File: config.mk
export PLATFORM = ihp-sg13g2
export DESIGN_NAME = xnor_match_tracker
export DESIGN_NICKNAME = d
export VERILOG_FILES = /design/src/rtl/xnor_match_tracker.sv
export SDC_FILE = /design/constraint.sdc
export NUM_CORES = 1
export LEC_CHECK = 0
export BUFFER_PORTS_ARGS = -buffer_cell sg13g2_buf_2
export CELL_PAD_IN_SITES_DETAIL_PLACEMENT = 1
export CELL_PAD_IN_SITES_GLOBAL_PLACEMENT = 1
export CORE_AREA = 18 18 81 84
export CTS_BUF_LIST = sg13g2_buf_8
export CTS_CLUSTER_DIAMETER = 80
export DETAILED_ROUTE_END_ITERATION = 8
export DIE_AREA = 0 0 99 102
export PLACE_DENSITY_LB_ADDON = 0.1
export SETUP_SLACK_MARGIN = 0.3
export SYNTH_ARGS = -nofsm -noshare
export SYNTH_HDL_FRONTEND = slang
export SYNTH_SLANG_ARGS = --single-unit
File: constraint.sdc
create_clock -name clk -period 0.9 [get_ports clk]
set_input_delay 0.27 -clock clk [delete_from_list [all_inputs] [get_ports clk]]
set_output_delay 0.27 -clock clk [all_outputs]
set_load 0.02 [all_outputs]
File: src/rtl/xnor_match_tracker.sv
// Purpose: popcount and lock tracking of an XNOR match vector; optional err_cnt under XNOR_MATCH_ERRCNT_EN.
// Latency: 1 cycle from accepted sample to valid_out with updated results.
// Backpressure: none; a sample is accepted on every cycle with valid_in=1.
module xnor_match_tracker #(
    parameter int n        = 4,
    parameter int RUN_LEN  = 3,
    parameter int MISS_LIM = 2
) (
    input  logic                         clk,
    input  logic                         rst_n,
    input  logic                         clr,
    input  logic                         valid_in,
    input  logic [n-1:0]                 F_in,
    output logic                         valid_out,
    output logic [$clog2(n+1)-1:0]       ones_cnt,
    output logic                         all_match,
    output logic [$clog2(RUN_LEN+1)-1:0] run_cnt,
`ifdef XNOR_MATCH_ERRCNT_EN
    output logic [15:0]                  err_cnt,
`endif
    output logic                         locked
);

    localparam int CW = $clog2(n + 1);
    localparam int RW = $clog2(RUN_LEN + 1);
    localparam int MW = $clog2(MISS_LIM + 1);

    localparam logic [CW-1:0] N_CNT    = CW'(n);
    localparam logic [RW-1:0] RUN_MAX  = RW'(RUN_LEN);
    localparam logic [MW-1:0] MISS_MAX = MW'(MISS_LIM);

    typedef enum logic [1:0] {
        SEARCH  = 2'd0,
        CONFIRM = 2'd1,
        LOCKED  = 2'd2,
        HOLD    = 2'd3
    } state_t;

    state_t        state_q, state_d;
    logic [RW-1:0] run_cnt_q, run_cnt_d;
    logic [MW-1:0] miss_cnt_q, miss_cnt_d;
    logic [CW-1:0] ones_cnt_q, ones_cnt_d;
    logic          all_match_q, all_match_d;
    logic          valid_out_q, valid_out_d;
    logic          locked_q, locked_d;

    logic [CW-1:0] popcnt;
    logic          full;
    logic [RW-1:0] run_inc;
    logic [MW-1:0] miss_inc;

`ifdef XNOR_MATCH_ERRCNT_EN
    logic [15:0] err_cnt_q, err_cnt_d;
    logic [16:0] err_sum;
`endif

    always_comb begin
        popcnt = '0;
        for (int i = 0; i < n; i++) begin
            popcnt = popcnt + CW'(F_in[i]);
        end
    end

    assign full     = &F_in;
    assign run_inc  = run_cnt_q + RW'(1);
    assign miss_inc = miss_cnt_q + MW'(1);

`ifdef XNOR_MATCH_ERRCNT_EN
    // Mismatched bits are n - popcount; one extra bit detects wrap for saturation.
    assign err_sum = {1'b0, err_cnt_q} + 17'(N_CNT - popcnt);
`endif

    always_comb begin
        state_d     = state_q;
        run_cnt_d   = run_cnt_q;
        miss_cnt_d  = miss_cnt_q;
        ones_cnt_d  = ones_cnt_q;
        all_match_d = all_match_q;
        valid_out_d = 1'b0;
`ifdef XNOR_MATCH_ERRCNT_EN
        err_cnt_d   = err_cnt_q;
`endif

        if (clr) begin
            state_d     = SEARCH;
            run_cnt_d   = '0;
            miss_cnt_d  = '0;
            ones_cnt_d  = '0;
            all_match_d = 1'b0;
`ifdef XNOR_MATCH_ERRCNT_EN
            err_cnt_d   = '0;
`endif
        end else if (valid_in) begin
            valid_out_d = 1'b1;
            ones_cnt_d  = popcnt;
            all_match_d = (popcnt == N_CNT);
`ifdef XNOR_MATCH_ERRCNT_EN
            err_cnt_d   = err_sum[16] ? 16'hFFFF : err_sum[15:0];
`endif
            case (state_q)
                SEARCH: begin
                    if (full) begin
                        run_cnt_d = RW'(1);
                        state_d   = (RUN_LEN == 1) ? LOCKED : CONFIRM;
                    end else begin
                        run_cnt_d = '0;
                    end
                end
                CONFIRM: begin
                    if (full) begin
                        run_cnt_d = run_inc;
                        if (run_inc == RUN_MAX) begin
                            state_d = LOCKED;
                        end
                    end else begin
                        run_cnt_d = '0;
                        state_d   = SEARCH;
                    end
                end
                LOCKED: begin
                    if (full) begin
                        run_cnt_d = (run_cnt_q == RUN_MAX) ? RUN_MAX : run_inc;
                    end else begin
                        run_cnt_d = '0;
                        // A single miss drops lock outright when no hold window exists.
                        if (MISS_LIM == 1) begin
                            miss_cnt_d = '0;
                            state_d    = SEARCH;
                        end else begin
                            miss_cnt_d = MW'(1);
                            state_d    = HOLD;
                        end
                    end
                end
                HOLD: begin
                    if (full) begin
                        miss_cnt_d = '0;
                        run_cnt_d  = RW'(1);
                        state_d    = LOCKED;
                    end else if (miss_inc == MISS_MAX) begin
                        miss_cnt_d = '0;
                        state_d    = SEARCH;
                    end else begin
                        miss_cnt_d = miss_inc;
                    end
                end
                default: begin
                    state_d    = SEARCH;
                    run_cnt_d  = '0;
                    miss_cnt_d = '0;
                end
            endcase
        end

        locked_d = (state_d == LOCKED) || (state_d == HOLD);
    end

    always_ff @(posedge clk or negedge rst_n) begin
        if (!rst_n) begin
            state_q     <= SEARCH;
            run_cnt_q   <= '0;
            miss_cnt_q  <= '0;
            ones_cnt_q  <= '0;
            all_match_q <= 1'b0;
            valid_out_q <= 1'b0;
            locked_q    <= 1'b0;
        end else begin
            state_q     <= state_d;
            run_cnt_q   <= run_cnt_d;
            miss_cnt_q  <= miss_cnt_d;
            ones_cnt_q  <= ones_cnt_d;
            all_match_q <= all_match_d;
            valid_out_q <= valid_out_d;
            locked_q    <= locked_d;
        end
    end

`ifdef XNOR_MATCH_ERRCNT_EN
    always_ff @(posedge clk or negedge rst_n) begin
        if (!rst_n) begin
            err_cnt_q <= '0;
        end else begin
            err_cnt_q <= err_cnt_d;
        end
    end

    assign err_cnt = err_cnt_q;
`endif

    assign valid_out = valid_out_q;
    assign ones_cnt  = ones_cnt_q;
    assign all_match = all_match_q;
    assign run_cnt   = run_cnt_q;
    assign locked    = locked_q;

endmodule
File: ihp-sg13g2_excerpts/config.mk
# Excerpt of ihp-sg13g2/config.mk
# A value set with ?= is a default, which the design's own settings replace.
export DONT_USE_CELLS += \
sg13g2_lgcp_1 \
sg13g2_sighold \
sg13g2_slgcp_1 \
sg13g2_dfrbp_2
export CORE_MARGIN ?= 17.5
export PLACE_DENSITY ?= 0.65
export MIN_ROUTING_LAYER    ?= Metal2
export MAX_ROUTING_LAYER    ?= Metal5
File: ihp-sg13g2_excerpts/tech.lef
# Excerpt of ihp-sg13g2/lef/sg13g2_tech.lef
LAYER Metal1
  TYPE ROUTING ;
  DIRECTION HORIZONTAL ;
  PITCH 0.42 ;
  WIDTH 0.16 ;
END Metal1
LAYER Metal2
  TYPE ROUTING ;
  DIRECTION VERTICAL ;
  PITCH 0.48 ;
  WIDTH 0.20 ;
END Metal2
LAYER Metal3
  TYPE ROUTING ;
  DIRECTION HORIZONTAL ;
  PITCH 0.42 ;
  WIDTH 0.20 ;
END Metal3
LAYER Metal4
  TYPE ROUTING ;
  DIRECTION VERTICAL ;
  PITCH 0.48 ;
  WIDTH 0.20 ;
END Metal4
LAYER Metal5
  TYPE ROUTING ;
  DIRECTION HORIZONTAL ;
  PITCH 0.42 ;
  WIDTH 0.20 ;
END Metal5
# Excerpt of ihp-sg13g2/lef/sg13g2_stdcell.lef
SITE CoreSite
  CLASS CORE ;
  SIZE 0.48 BY 3.78 ;
END CoreSite
File: ihp-sg13g2_excerpts/setRC.tcl
# Excerpt of ihp-sg13g2/setRC.tcl
# kohm/um and pF/um, for estimates until the routed wires are extracted.
set_layer_rc -layer Metal2 -resistance 2.53519E-03 -capacitance 1.69121E-04
set_layer_rc -layer Metal3 -resistance 1.54329E-03 -capacitance 1.82832E-04
set_layer_rc -layer Metal4 -resistance 6.31424E-04 -capacitance 1.66454E-04
set_layer_rc -layer Metal5 -resistance 6.84051E-04 -capacitance 8.57431E-05
set_wire_rc -signal -resistance 2.07259E-03 -capacitance 1.73072E-04
set_wire_rc -clock -resistance 2.48603E-03 -capacitance 1.44812E-04
File: ihp-sg13g2_excerpts/cells.lib
/* Parts of the Liberty data used for synthesis and timing (excerpt, values as in the source).
   Cells: for some kinds of gate, the type with the most instances after synthesis of the first run.
   It also covers part of the worst setup path after synthesis of the first run. Some of that path's
   arcs have their delay table, in full. Where several tables fit an arc's edges, the slowest sets
   its delay; tables that set no delay on this path are left out. The other tables are samples, cut
   to their first index points. Everything else is left out. */
/* ihp-sg13g2/lib/sg13g2_stdcell_typ_1p20V_25C.lib */
library (sg13g2_stdcell_typ_1p20V_25C) {
  delay_model : table_lookup;
  capacitive_load_unit (1,pf);
  leakage_power_unit : "1pW";
  time_unit : "1ns";
  voltage_unit : "1V";
  nom_temperature : 25;
  nom_voltage : 1.2;
  operating_conditions (sg13g2_stdcell_typ_1p20V_25C) {
    process : 1;
    temperature : 25;
    voltage : 1.2;
  }
  power_lut_template (POWER_7x7ds1) {
    variable_1 : input_transition_time;
    variable_2 : total_output_net_capacitance;
  }
  lu_table_template (TIMING_DELAY_7x7ds1) {
    variable_1 : input_net_transition;
    variable_2 : total_output_net_capacitance;
  }
  power_lut_template (passive_POWER_7x1ds1) {
    variable_1 : input_transition_time;
  }
  cell (sg13g2_a21oi_1) {
    area : 9.072;
    cell_leakage_power : 114.477;
    pin (Y) {
      direction : "output";
      function : "!((A1*A2)+B1)";
    }
    pin (A1) {
      direction : "input";
      capacitance : 0.00301392;
    }
    pin (A2) {
      direction : "input";
      capacitance : 0.00304949;
    }
    pin (B1) {
      direction : "input";
      capacitance : 0.00287829;
    }
  }
  cell (sg13g2_a221oi_1) {
    area : 14.5152;
    pin (Y) {
      direction : "output";
      function : "!((A1*A2)+(B1*B2)+C1)";
      timing () {
        related_pin : "B2";
        timing_sense : negative_unate;
        timing_type : combinational;
        when : "(A1 * !A2 * B1 * !C1)";
        cell_rise (TIMING_DELAY_7x7ds1) {
          index_1 ("0.0186, 0.0966, 0.174, 0.3294, 0.6408, 1.263, 2.5074");
          index_2 ("0.001, 0.0234, 0.039, 0.0648, 0.108, 0.18, 0.3");
          values ( \
            "0.107336, 0.3069, 0.444153, 0.670791, 1.05023, 1.68157, 2.73412", \
            "0.136267, 0.33759, 0.475176, 0.70241, 1.08132, 1.71433, 2.76564", \
            "0.157489, 0.364341, 0.502094, 0.729024, 1.10886, 1.74051, 2.79396", \
            "0.190059, 0.415989, 0.55627, 0.784059, 1.16386, 1.79589, 2.8489", \
            "0.23475, 0.5061, 0.657984, 0.894278, 1.27707, 1.90975, 2.9628", \
            "0.292029, 0.639331, 0.81966, 1.08393, 1.48967, 2.13348, 3.18669", \
            "0.375875, 0.83052, 1.06028, 1.38107, 1.84952, 2.54799, 3.6347" \
          );
        }
      }
    }
    pin (A1) {
      direction : "input";
      capacitance : 0.00296655;
    }
    pin (A2) {
      direction : "input";
      capacitance : 0.00300247;
    }
    pin (B1) {
      direction : "input";
      capacitance : 0.00292453;
    }
    pin (B2) {
      direction : "input";
      capacitance : 0.00302059;
    }
    pin (C1) {
      direction : "input";
      capacitance : 0.0028559;
    }
  }
  cell (sg13g2_dfrbpq_1) {
    area : 48.9888;
    cell_leakage_power : 510.516;
    pin (Q) {
      direction : "output";
      function : "IQ";
    }
    pin (CLK) {
      direction : "input";
      capacitance : 0.00276968;
      internal_power () {
        rise_power (passive_POWER_7x1ds1) {
          index_1 ("0.0186, 0.0966, 0.174");
          values ( \
            "0.0110468, 0.0106605, 0.0106869" \
          );
        }
      }
    }
    pin (D) {
      direction : "input";
      capacitance : 0.00141962;
    }
    pin (RESET_B) {
      direction : "input";
      capacitance : 0.00508666;
    }
    ff (IQ,IQN) {
      clear : "RESET_B'";
      clocked_on : "CLK";
      next_state : "D";
    }
  }
  cell (sg13g2_nand2_1) {
    area : 7.2576;
    cell_leakage_power : 81.2456;
    pin (Y) {
      direction : "output";
      function : "!(A*B)";
      timing () {
        related_pin : "A";
        timing_sense : negative_unate;
        timing_type : combinational;
        cell_fall (TIMING_DELAY_7x7ds1) {
          index_1 ("0.0186, 0.0966, 0.174, 0.3294, 0.6408, 1.263, 2.5074");
          index_2 ("0.001, 0.0234, 0.039, 0.0648, 0.108, 0.18, 0.3");
          values ( \
            "0.0301493, 0.124142, 0.187883, 0.29313, 0.469409, 0.762919, 1.25192", \
            "0.0529312, 0.165599, 0.230177, 0.335584, 0.511926, 0.805905, 1.2946", \
            "0.0657727, 0.201198, 0.27019, 0.377409, 0.55381, 0.84744, 1.33675", \
            "0.083334, 0.257155, 0.338092, 0.455491, 0.636576, 0.930417, 1.41947", \
            "0.108238, 0.339725, 0.442995, 0.58445, 0.789091, 1.09727, 1.58804", \
            "0.142924, 0.458353, 0.594399, 0.778627, 1.03151, 1.38982, 1.91688", \
            "0.191579, 0.617376, 0.80621, 1.05328, 1.38733, 1.84044, 2.47157" \
          );
        }
      }
    }
    pin (A) {
      direction : "input";
      capacitance : 0.00288593;
    }
    pin (B) {
      direction : "input";
      capacitance : 0.00297812;
    }
  }
  cell (sg13g2_nor2_1) {
    area : 7.2576;
    cell_leakage_power : 82.9235;
    pin (Y) {
      direction : "output";
      function : "!(A+B)";
    }
    pin (A) {
      direction : "input";
      capacitance : 0.00304068;
    }
    pin (B) {
      direction : "input";
      capacitance : 0.00291906;
    }
  }
  cell (sg13g2_o21ai_1) {
    area : 9.072;
    cell_leakage_power : 126.64;
    pin (Y) {
      direction : "output";
      function : "!((A1+A2)*B1)";
      internal_power () {
        related_pin : "B1";
        rise_power (POWER_7x7ds1) {
          index_1 ("0.0186, 0.0966");
          index_2 ("0.001, 0.0234, 0.039");
          values ( \
            "0.00172614, 0.00224959, 0.00224182", \
            "0.00156982, 0.00200902, 0.00204874" \
          );
        }
      }
    }
    pin (A1) {
      direction : "input";
      capacitance : 0.00337155;
    }
    pin (A2) {
      direction : "input";
      capacitance : 0.0033406;
    }
    pin (B1) {
      direction : "input";
      capacitance : 0.00320963;
    }
  }
}
---- Use of the excerpt's cells after synthesis of the first run ----
instances and area
  cell                           count  area (um^2)
  dfrbpq_1                       10     489.9
  o21ai_1                        8      72.6
  nor2_1                         8      58.1
  a21oi_1                        7      63.5
  nand2_1                        7      50.8
  a221oi_1                       1      14.5
  types not in the excerpt (18)  29     306.6
  all cells                      70     1055.9

---- Worst setup path after synthesis of the first run, arc by arc ----
OpenSTA, ideal clock, no wires.
launch
  path kind ............................... input -> register
  arrival at the input port ............... 0.2700 ns
arcs
  cell      timing arc  edge in and out  slew at the input (ns)  load capacitance (pF)  cell delay (ns)  arrival at the output (ns)
  and4_1    D to X      rise to rise     0.0000                  0.0087                 0.1615           0.4315
  buf_8     A to X      rise to rise     0.0604                  0.0215                 0.0842           0.5157
  nand2_1   A to Y      rise to fall     0.0262                  0.0030                 0.0407           0.5564
  a221oi_1  B2 to Y     fall to rise     0.0340                  0.0014                 0.1167           0.6732
end of the path
  arrival time ............................ 0.6732 ns
  data required time ...................... 0.7620 ns
  setup slack ............................. 0.0888 ns

==> out/qor.json, run 1 <==
{
  "place": {
    "dp_hpwl_mm": 1.92,
    "portBuffers": 15,
    "gp_routability_congestion": 0.508,
    "dp.cells": 99
  },
  "clock_tree": {
    "reg_clk_slew_reported_paths_ps": 30,
    "cts_root_buffer": "sg13g2_buf_8",
    "clkLatencyLatePin_ps": 130,
    "cts_hold_buf": 0,
    "tritoncts_num_sinks": 10,
    "cts_made_buffers": 3,
    "tritoncts": "built",
    "clock_tree.htree_level_count": 1,
    "max-clock-path-buffers": 2
  },
  "logic_synthesis": {
    "syn_inst": 70,
    "yosys.cell_types.count": 24,
    "syn_avg_cell_area_um2": 15.1,
    "synthesis.area_mm2": 0.00106,
    "post-synth-top-count-cell": "sg13g2_dfrbpq_1",
    "synth_top_cell_area_share": 0.464,
    "yosysWarnings": 1,
    "synth_ff_type": "sg13g2_dfrbpq_1",
    "synth.yosys.seq_area_share": 0.464,
    "synth_top_cells_by_area": "sg13g2_dfrbpq_1 46%, sg13g2_o21ai_1 6.9%, sg13g2_a21oi_1 6.0%",
    "synth_top_area_cell": "sg13g2_dfrbpq_1",
    "synth_fp_nets": 78,
    "ys_top_cells_by_count": "10 x sg13g2_dfrbpq_1, 8 x sg13g2_nor2_1, 8 x sg13g2_o21ai_1",
    "ys_seq_elements": 10
  },
  "die": {
    "start_util": 0.263,
    "core_area_mm2": 0.00401,
    "design.portCount": 16,
    "floorplan.die.height_um": 102,
    "dieArea_mm2": 0.0101,
    "die_w_um": 99,
    "floorplan.tapcells": 0,
    "rows": 17
  },
  "critical_path": {
    "cp-start-kind": "input port",
    "worst_ep_arrival_time_ps": 780,
    "critical_path.startpoint": "F_in[1]",
    "worstPathRequired_ps": 900,
    "cp-end-kind": "flop",
    "worstReg2RegStart": "run_cnt[0]",
    "regToRegSetupSlack_ps": 200,
    "crit_end": "run_cnt[1]",
    "critical_path_peak_fanout": 6,
    "crit-reg2reg-capture": "state_q[0]",
    "worst_r2r_path_depth": 4,
    "setup.worst_path.class": "input port to flop"
  },
  "finish": {
    "synthToLayoutAreaGrowth_pct": 60.8,
    "antenna_cells": 0,
    "layoutNonFillerInstCount": 114,
    "drive_above_1_share": 0.316,
    "utilization": 0.424,
    "design.final.nets": 123
  },
  "timing": {
    "period_minus_slack_ps": 783,
    "final_hold_vio_count": 0,
    "worst_pin_slew_ps": 131,
    "post-route-period-util": 0.870,
    "setup_viol_count_final": 0,
    "max_freq_ghz": 1.28,
    "timing.slew.headroom": 0.948,
    "final.setup_skew_ps": 4.18,
    "finalMaxSlewViolations": 0,
    "pins_over_their_fanout_limit": 0,
    "rsz0062_at_grt": "yes"
  },
  "pwr": {
    "power.density_mw_per_mm2": 674,
    "worst_ir_drop_vdd_v": 0.00475,
    "fin_total_pwr_uw": 1140,
    "power.leakage_uw": 0.149
  },
  "routing": {
    "drt-initial-drc-count": 42,
    "wl_metal3_mm": 1.09,
    "dr_wl_metal4_um": 65,
    "wire_per_inst_um": 22.9,
    "dr.pass1.iters": 4,
    "detailroute.via_count": 619,
    "final_antenna_net_count": 0,
    "drt-metal2-wl_mm": 1.45,
    "route.final.wire_length_mm": 2.61,
    "mean_number_of_vias_per_cell": 5.43,
    "drcViolationCount": 0
  },
  "run": {
    "maxCapViolCount": 0
  },
  "hold_path": {
    "holdCritPathClass": "flop to flop"
  },
  "grt": {
    "grt_first_pass_wirelength_mm": 4.29,
    "remaining_overflow_grt": 0,
    "antenna_found_initial": 0,
    "grt_use_total": 0.0392,
    "first_global_vias": 672,
    "largest_net_degree_at_the_start_of_global_routing": 9
  },
  "run_status": {
    "outcome": "completed"
  }
}
==> critical path, stage by stage <==
cell and delay [ps]:
sg13g2_buf_16 50, sg13g2_and4_2 260, sg13g2_nand3_1 110, sg13g2_o21ai_1 90
==> state kept, by name (all words and copies together) (netlist names) <==
register	cells
ones_cnt	3
locked	1
run_cnt	2
miss_cnt_q	2
valid_out	1
state_q	1
==> per-layer routing <==
metal	track usage	vias to the layer above	part of all wire
Metal5	0	-	0
Metal4	0	0	0.025
Metal3	0.0591	12	0.42
Metal2	0.102	264	0.56
Metal1	-	343	-
==> cell families (layout without fill, tap and decap cells) <==
group,Yosys count,in the layout,share of synthesized area
AOI/OAI and AO/OA,18,18,0.165
buffers and inverters,6,50,0.0515
DFF,10,10,0.464
and+or+nand+nor,33,33,0.278
xor gates and xnor gates,3,3,0.0412
==> how the worst min path moves through the flow <==
| stage | start | to | slack [ps] | depth (start not counted) |
|---|---|---|---|---|
| finish | miss_cnt_q[1] | miss_cnt_q[1] | 300 | 2 |
| global route | miss_cnt_q[1] | miss_cnt_q[1] | 320 | 2 |
| CTS | miss_cnt_q[1] | miss_cnt_q[1] | 290 | 2 |
| detailed placement | miss_cnt_q[1] | miss_cnt_q[1] | 290 | 2 |
| global placement | miss_cnt_q[1] | miss_cnt_q[1] | 280 | 2 |
| floorplan | miss_cnt_q[1] | miss_cnt_q[1] | 270 | 2 |
==> cell usage in the layout (no fill, tap or decap), drive strengths merged, types with 3 or more instances in the layout <==
master / count
nor3: 3
inv: 5
nor2: 9
buf: 45
a21oi: 7
o21ai: 8
dfrbpq: 10
nand2: 7
xnor2: 3
nand3: 5
==> stage by stage <==
stage	hold WS, ps	setup TNS (ps)	setup slack [ps]	area [um^2]
after CTS	294	0	99.6	1670
final	299	0	117	1700
after global placement	283	-144	-52.0	1300
after detailed placement	289	-265	-81.0	1300
after floorplan	265	0	106	1070
after global routing	320	0	49.0	1700
==> report_power, final <==
group	total [uW]	internal, uW	switching, uW
logic	138	79.0	59.4
registers	629	621	7.58
clock network	377	249	128
total	1140	949	195
==> cell type report <==
type	instances	area, um^2
clock buffer	3	70.8
clock inverter	1	5.44
fill	286	2310
inverter	4	23.6
multi-input combinational	54	543
sequential	10	503
timing repair buffer	42	553
==> what timing repair did <==
action,CTS,global route
pin swaps,9,4
gates resized for setup,22,2
setup buffers,9,2
setup endpoints to repair,17,17
hold endpoints to repair,0,0
No activity file was read; power rests on OpenSTA's default activity.
==> run 2, diff against run 1 <==
--- a/config.mk
+++ b/config.mk
@@ -5,7 +5,6 @@
 export SDC_FILE = /design/constraint.sdc
 export NUM_CORES = 1
 export LEC_CHECK = 0
-export BUFFER_PORTS_ARGS = -buffer_cell sg13g2_buf_2
 export CELL_PAD_IN_SITES_DETAIL_PLACEMENT = 1
 export CELL_PAD_IN_SITES_GLOBAL_PLACEMENT = 1
 export CORE_AREA = 18 18 81 84
@@ -13,6 +12,7 @@
 export CTS_CLUSTER_DIAMETER = 80
 export DETAILED_ROUTE_END_ITERATION = 8
 export DIE_AREA = 0 0 99 102
+export DONT_BUFFER_PORTS = 1
 export PLACE_DENSITY_LB_ADDON = 0.1
 export SETUP_SLACK_MARGIN = 0.3
 export SYNTH_ARGS = -nofsm -noshare
==> constraint.sdc (replaced) <==
create_clock -name clk -period 0.9 [get_ports clk]
set_input_delay 0.27 -clock clk [delete_from_list [all_inputs] [get_ports clk]]
set_output_delay 0.27 -clock clk [all_outputs]
set_load 0.005 [all_outputs]
==> out/qor.json, run 2 (synthesis gave the netlist of run 1 again) <==
{
  "routing": {
    "mean_number_of_vias_per_cell": 6.55,
    "wire_per_inst_um": 29.1,
    "route.final.wire_length_mm": 2.24,
    "detailroute.via_count": 504,
    "drt-initial-drc-count": 28,
    "final_antenna_net_count": 0,
    "dr.pass1.iters": 2,
    "drcViolationCount": 0
  },
  "timing": {
    "final.setup_skew_ps": 0.349,
    "pins_over_their_fanout_limit": 0,
    "worst_pin_slew_ps": 121,
    "timing.slew.headroom": 0.952,
    "max_freq_ghz": 1.39,
    "period_minus_slack_ps": 722,
    "setup_viol_count_final": 0,
    "finalMaxSlewViolations": 0,
    "final_hold_vio_count": 0,
    "finalHoldWorstSlack_ps": 194,
    "rsz0062_at_grt": "yes",
    "post-route-period-util": 0.802,
    "fin_tns_setup_ps": 0
  },
  "critical_path": {
    "cp-end-kind": "flop",
    "critical-path-slowest-cell": "sg13g2_and4_2",
    "setup.worst_path.class": "input port to flop",
    "worst-path-buf-inv": 1,
    "critical_path_peak_fanout": 6,
    "worstPathRequired_ps": 900,
    "cp_top_family": "simple AND/OR/NAND/NOR gates",
    "cp-start-kind": "input port",
    "critical_path.max_stage_delay_ps": 230,
    "worst_ep_arrival_time_ps": 720,
    "worstPathCellList": "and4_2 > buf_1 > o21ai_1 > a21oi_1"
  },
  "finish": {
    "design.final.nets": 87,
    "antenna_cells": 0,
    "synthToLayoutAreaGrowth_pct": 14.4,
    "drive_above_1_share": 0.299,
    "largest_register_ff_count": 3,
    "layout.cells.most_common": "sg13g2_o21ai_1",
    "fill_cell_instance_count_of_the_final_layout": 289,
    "layout.cells.most_common_list": "8 x sg13g2_o21ai_1, 7 x sg13g2_nor2_1, 7 x sg13g2_dfrbpq_2"
  },
  "pwr": {
    "worst_ir_drop_vdd_v": 0.00313,
    "power.leakage_uw": 0.176,
    "power.density_mw_per_mm2": 855
  },
  "grt": {
    "grt_use_total": 0.0337,
    "remaining_overflow_grt": 0,
    "antenna_found_initial": 0,
    "largest_net_degree_at_the_start_of_global_routing": 11,
    "grt_first_pass_wirelength_mm": 3.62,
    "first_global_vias": 565
  },
  "die": {
    "floorplan.die.height_um": 102,
    "rows": 17,
    "die_w_um": 99,
    "floorplan.tapcells": 0,
    "dieArea_mm2": 0.0101,
    "start_util": 0.263,
    "design.portCount": 16,
    "core_area_mm2": 0.00401
  },
  "place": {
    "gp_routability_congestion": 0.500,
    "portBuffers": 0,
    "dp_hpwl_mm": 1.69
  },
  "clock_tree": {
    "clock_tree.htree_level_count": 1,
    "tritoncts": "built",
    "tritoncts_num_sinks": 10,
    "cts_hold_buf": 0,
    "max-clock-path-buffers": 2,
    "reg_clk_slew_reported_paths_ps": 30,
    "clkLatencyLatePin_ps": 120,
    "cts_made_buffers": 3,
    "cts_root_buffer": "sg13g2_buf_8"
  },
  "run": {
    "maxCapViolCount": 0
  },
  "hold_path": {
    "holdCritPathClass": "input port to flop"
  },
  "run_status": {
    "outcome": "completed"
  }
}
[run 2: path summary, 6_finish.rpt]
path	start	endpoint	slack [ps]	depth (start not counted)
hold reg to reg	miss_cnt_q[1]	miss_cnt_q[1]	290	2
setup reg to reg	locked	run_cnt[1]	200	4
min in group asynchronous	rst_n	miss_cnt_q[0]	240	0
setup / recovery	F_in[3]	locked	180	4
hold / removal	clr	run_cnt[0]	190	1
max in group asynchronous	rst_n	run_cnt[0]	640	0
[run 2: power by group]
group,internal (uW),switching (uW),total [uW]
clock,245,117,362
sequential,622,7.02,629
combinational,19.0,22.4,41.5
[run 2: repair_timing]
item	4_1_cts	5_1_grt
resized for setup	10	5
setup buffers	3	0
endpoints found under the setup margin	14	15
pin swaps	3	1
[run 2: layer usage]
layer | global-route usage | routed length [um] | vias up
Metal2 | 0.0813 | 1230 | 234
Metal1 | - | - | 270
Metal3 | 0.0557 | 1010 | 0
Metal4 | 0 | 0 | 0
Metal5 | 0 | 0 | -
[run 2: metrics by stage]
stage	setup WS [ps]	instance area, um^2	util	cells	power (uW)
global route	146	1210	0.301	77	1060
global placement	28.3	1070	0.267	71	671
floorplan	106	1070	-	70	661
finish	178	1210	0.301	77	1030
CTS	175	1190	0.298	77	1040
detailed placement	29.2	1070	0.267	71	670
[run 2: cell type report]
class                   instances  area, um^2  share of cell area
flip-flops and latches         10         503               0.416
clock buffers                   3        70.8              0.0586
multi-input cells              54         543               0.449
inverters                       4        23.6              0.0195
repair buffers                  6        68.9              0.0571
==> run 3, diff against run 2 <==
--- a/config.mk
+++ b/config.mk
@@ -5,6 +5,7 @@
 export SDC_FILE = /design/constraint.sdc
 export NUM_CORES = 1
 export LEC_CHECK = 0
+export ABC_AREA = 1
 export CELL_PAD_IN_SITES_DETAIL_PLACEMENT = 1
 export CELL_PAD_IN_SITES_GLOBAL_PLACEMENT = 1
 export CORE_AREA = 18 18 81 84
==> constraint.sdc (replaced) <==
create_clock -name clk -period 0.8 [get_ports clk]
set_input_delay 0.24 -clock clk [delete_from_list [all_inputs] [get_ports clk]]
set_output_delay 0.24 -clock clk [all_outputs]
set_load 0.005 [all_outputs]
==> out/qor.json, run 3 <==
{
  "run": {
    "maxCapViolCount": 0
  },
  "hold_path": {
    "worst_hold_startpoint": "clr",
    "holdCritPathClass": "input port to flop",
    "min_path_cells": 1,
    "worstHoldEndpoint": "valid_out"
  },
  "finish": {
    "design.final.nets": 115,
    "fill_cell_instance_count_of_the_final_layout": 307,
    "largest_register_ff_count": 3,
    "reg_area_um2": 504,
    "layout.cells.most_common_list": "21 x sg13g2_nand2_1, 12 x sg13g2_nand3_1, 9 x sg13g2_inv_1",
    "multi_input_comb_area_um2": 588,
    "layout.cells.most_common": "sg13g2_nand2_1",
    "antenna_cells": 0,
    "layoutNonFillerInstCount": 105,
    "synthToLayoutAreaGrowth_pct": 24.2,
    "drive_above_1_share": 0.371
  },
  "logic_synthesis": {
    "syn_avg_cell_area_um2": 12.8,
    "synth_top_cell_area_share": 0.435,
    "synth.yosys.seq_area_share": 0.435,
    "synth_top_area_cell": "sg13g2_dfrbpq_1",
    "synth_fp_nets": 96,
    "ys_seq_elements": 10,
    "yosys.cell_types.count": 18,
    "synth_ff_type": "sg13g2_dfrbpq_1",
    "ys_top_cells_by_count": "26 x sg13g2_nand2_1, 13 x sg13g2_inv_1, 12 x sg13g2_nand3_1",
    "synth_top_cells_by_area": "sg13g2_dfrbpq_1 43%, sg13g2_nand2_1 17%, sg13g2_nand3_1 9.7%",
    "synthesis.area_mm2": 0.00113,
    "yosysWarnings": 1,
    "syn_inst": 88,
    "post-synth-top-count-cell": "sg13g2_nand2_1"
  },
  "critical_path": {
    "critical_path_peak_fanout": 6,
    "setup.worst_path.class": "input port to flop",
    "crit-reg2reg-capture": "run_cnt[1]",
    "cp-end-kind": "flop",
    "worstReg2RegStart": "state_q[0]",
    "worst_r2r_path_depth": 7,
    "worstPathCellList": "nand2_2 > nor3_2 > buf_8 > nor2_2 > nor2_2 > nand3b_1 > nand2_1",
    "cp-start-kind": "input port",
    "worstPathRequired_ps": 810,
    "regToRegSetupSlack_ps": 100,
    "critical_path.max_stage_delay_ps": 110,
    "critical-path-slowest-cell": "sg13g2_buf_8",
    "critPathMostFrequentCell": "sg13g2_nor2_2",
    "worst_ep_arrival_time_ps": 730
  },
  "clock_tree": {
    "max-clock-path-buffers": 2,
    "tritoncts_num_sinks": 10,
    "cts_made_buffers": 3,
    "clock_tree.htree_level_count": 1,
    "tritoncts": "built",
    "clkLatencyLatePin_ps": 130,
    "reg_clk_slew_reported_paths_ps": 30,
    "cts_hold_buf": 0,
    "cts_root_buffer": "sg13g2_buf_8"
  },
  "timing": {
    "finalMaxSlewViolations": 0,
    "worst_pin_slew_ps": 107,
    "pins_over_their_fanout_limit": 0,
    "setup_viol_count_final": 0,
    "post-route-period-util": 0.893,
    "timing.slew.headroom": 0.957,
    "setup_ws_ps": 85.3,
    "max_freq_ghz": 1.40,
    "final.setup_skew_ps": 2.31,
    "final_hold_vio_count": 0,
    "rsz0062_at_grt": "yes",
    "finalHoldWorstSlack_ps": 189,
    "period_minus_slack_ps": 715
  },
  "grt": {
    "remaining_overflow_grt": 0,
    "largest_net_degree_at_the_start_of_global_routing": 11,
    "first_global_vias": 619,
    "grt_first_pass_wirelength_mm": 3.69,
    "grt_use_total": 0.0350,
    "antenna_found_initial": 0
  },
  "die": {
    "floorplan.tapcells": 0,
    "dieArea_mm2": 0.0101,
    "start_util": 0.281,
    "die_w_um": 99,
    "design.portCount": 16,
    "rows": 17,
    "floorplan.die.height_um": 102,
    "core_area_mm2": 0.00401
  },
  "pwr": {
    "power.leakage_uw": 0.159,
    "total_switching_power_uw": 186,
    "worst_ir_drop_vdd_v": 0.00428,
    "power.sequential.fraction": 0.592,
    "power.internal_uw": 1020,
    "fraction_of_power_spent_switching_nets": 0.154,
    "power.density_mw_per_mm2": 862,
    "clock_group_share_of_total_power": 0.339,
    "share_comb_of_total_power": 0.069
  },
  "run_status": {
    "outcome": "completed"
  },
  "routing": {
    "mean_number_of_vias_per_cell": 5.43,
    "drt-metal2-wl_mm": 1.28,
    "dr.pass1.iters": 3,
    "drt-initial-drc-count": 24,
    "detailroute.via_count": 570,
    "drcViolationCount": 0,
    "wire_per_inst_um": 22.1,
    "wl_metal3_mm": 1.04,
    "final_antenna_net_count": 0,
    "dr_wl_metal4_um": 5,
    "route.final.wire_length_mm": 2.32
  },
  "place": {
    "dp_hpwl_mm": 1.94,
    "portBuffers": 0,
    "pre_cts_ws_ps": -56.4,
    "dp.cells": 98,
    "gp_routability_congestion": 0.482
  }
}
## run 3: changes by cell type after synthesis, moves of 4 or more
cell	delta
sg13g2_o21ai_1	-4
sg13g2_nor2_1	-4
sg13g2_nand3_1	+7
sg13g2_a21oi_1	-4
sg13g2_nand2_1	+19
sg13g2_inv_1	+10
## run 3: per-stage QoR
stage	total power, uW	setup TNS, ps	util	instance area (um^2)
2_1_floorplan	764	-175	-	1140
6_report	1210	0	0.349	1400
5_1_grt	1250	0	0.349	1400
4_1_cts	1210	0	0.347	1390
3_3_place_gp	787	-236	0.306	1230
3_5_place_dp	788	-360	0.306	1230
## run 3: logic make-up (layout without fill, tap and decap cells)
kind of cell    Yosys count  after routing  synth area share
simple gates             55             55             0.417
buf+inv                  15             32            0.0757
flops                    10             10             0.435
compound gates            7              7            0.0564
mux                       1              1            0.0161
## run 3: worst max-delay path by stage
stage	from	slack (ps)	cells past startpoint	to
after floorplan	F_in[1]	-40	6	run_cnt[1]
after global placement	F_in[3]	-50	5	locked
after detailed placement	F_in[1]	-60	8	ones_cnt[1]
after CTS	F_in[1]	80	5	locked
after global routing	F_in[1]	40	6	run_cnt[1]
final	F_in[1]	90	7	run_cnt[1]
## run 3: routing by layer
metal | up-vias | global-route usage | share of wire
Metal3 | 2 | 0.0554 | 0.45
Metal5 | - | 0 | 0
Metal2 | 247 | 0.0879 | 0.55
Metal1 | 321 | - | -
Metal4 | 0 | 0 | 0.0022
## run 3: timing repair
item,CTS,global route
gates resized for setup,21,3
pin swaps,6,3
setup buffers,4,0
setup endpoints to repair,17,17
## run 3: final cells by class
class                      instances  area share
multi-input combinational         63       0.420
inverter                          14      0.0610
sequential                        10       0.361
timing repair buffer              15       0.108
clock buffer                       3      0.0506
## run 3: worst max-delay path, delay by kind of cell
kind | cells | cell delay, ps
buf+inv | 1 | 110
simple gates | 6 | 380
## run 3: power by group through the flow
stage / registers (uW) / logic, uW / clock network [uW]
5_1_grt: 715 / 92.5 / 439
3_3_place_gp: 713 / 73.9 / 0
2_1_floorplan: 711 / 52.3 / 0
6_report: 714 / 83.1 / 409
3_5_place_dp: 713 / 74.9 / 0
4_1_cts: 713 / 82.6 / 415
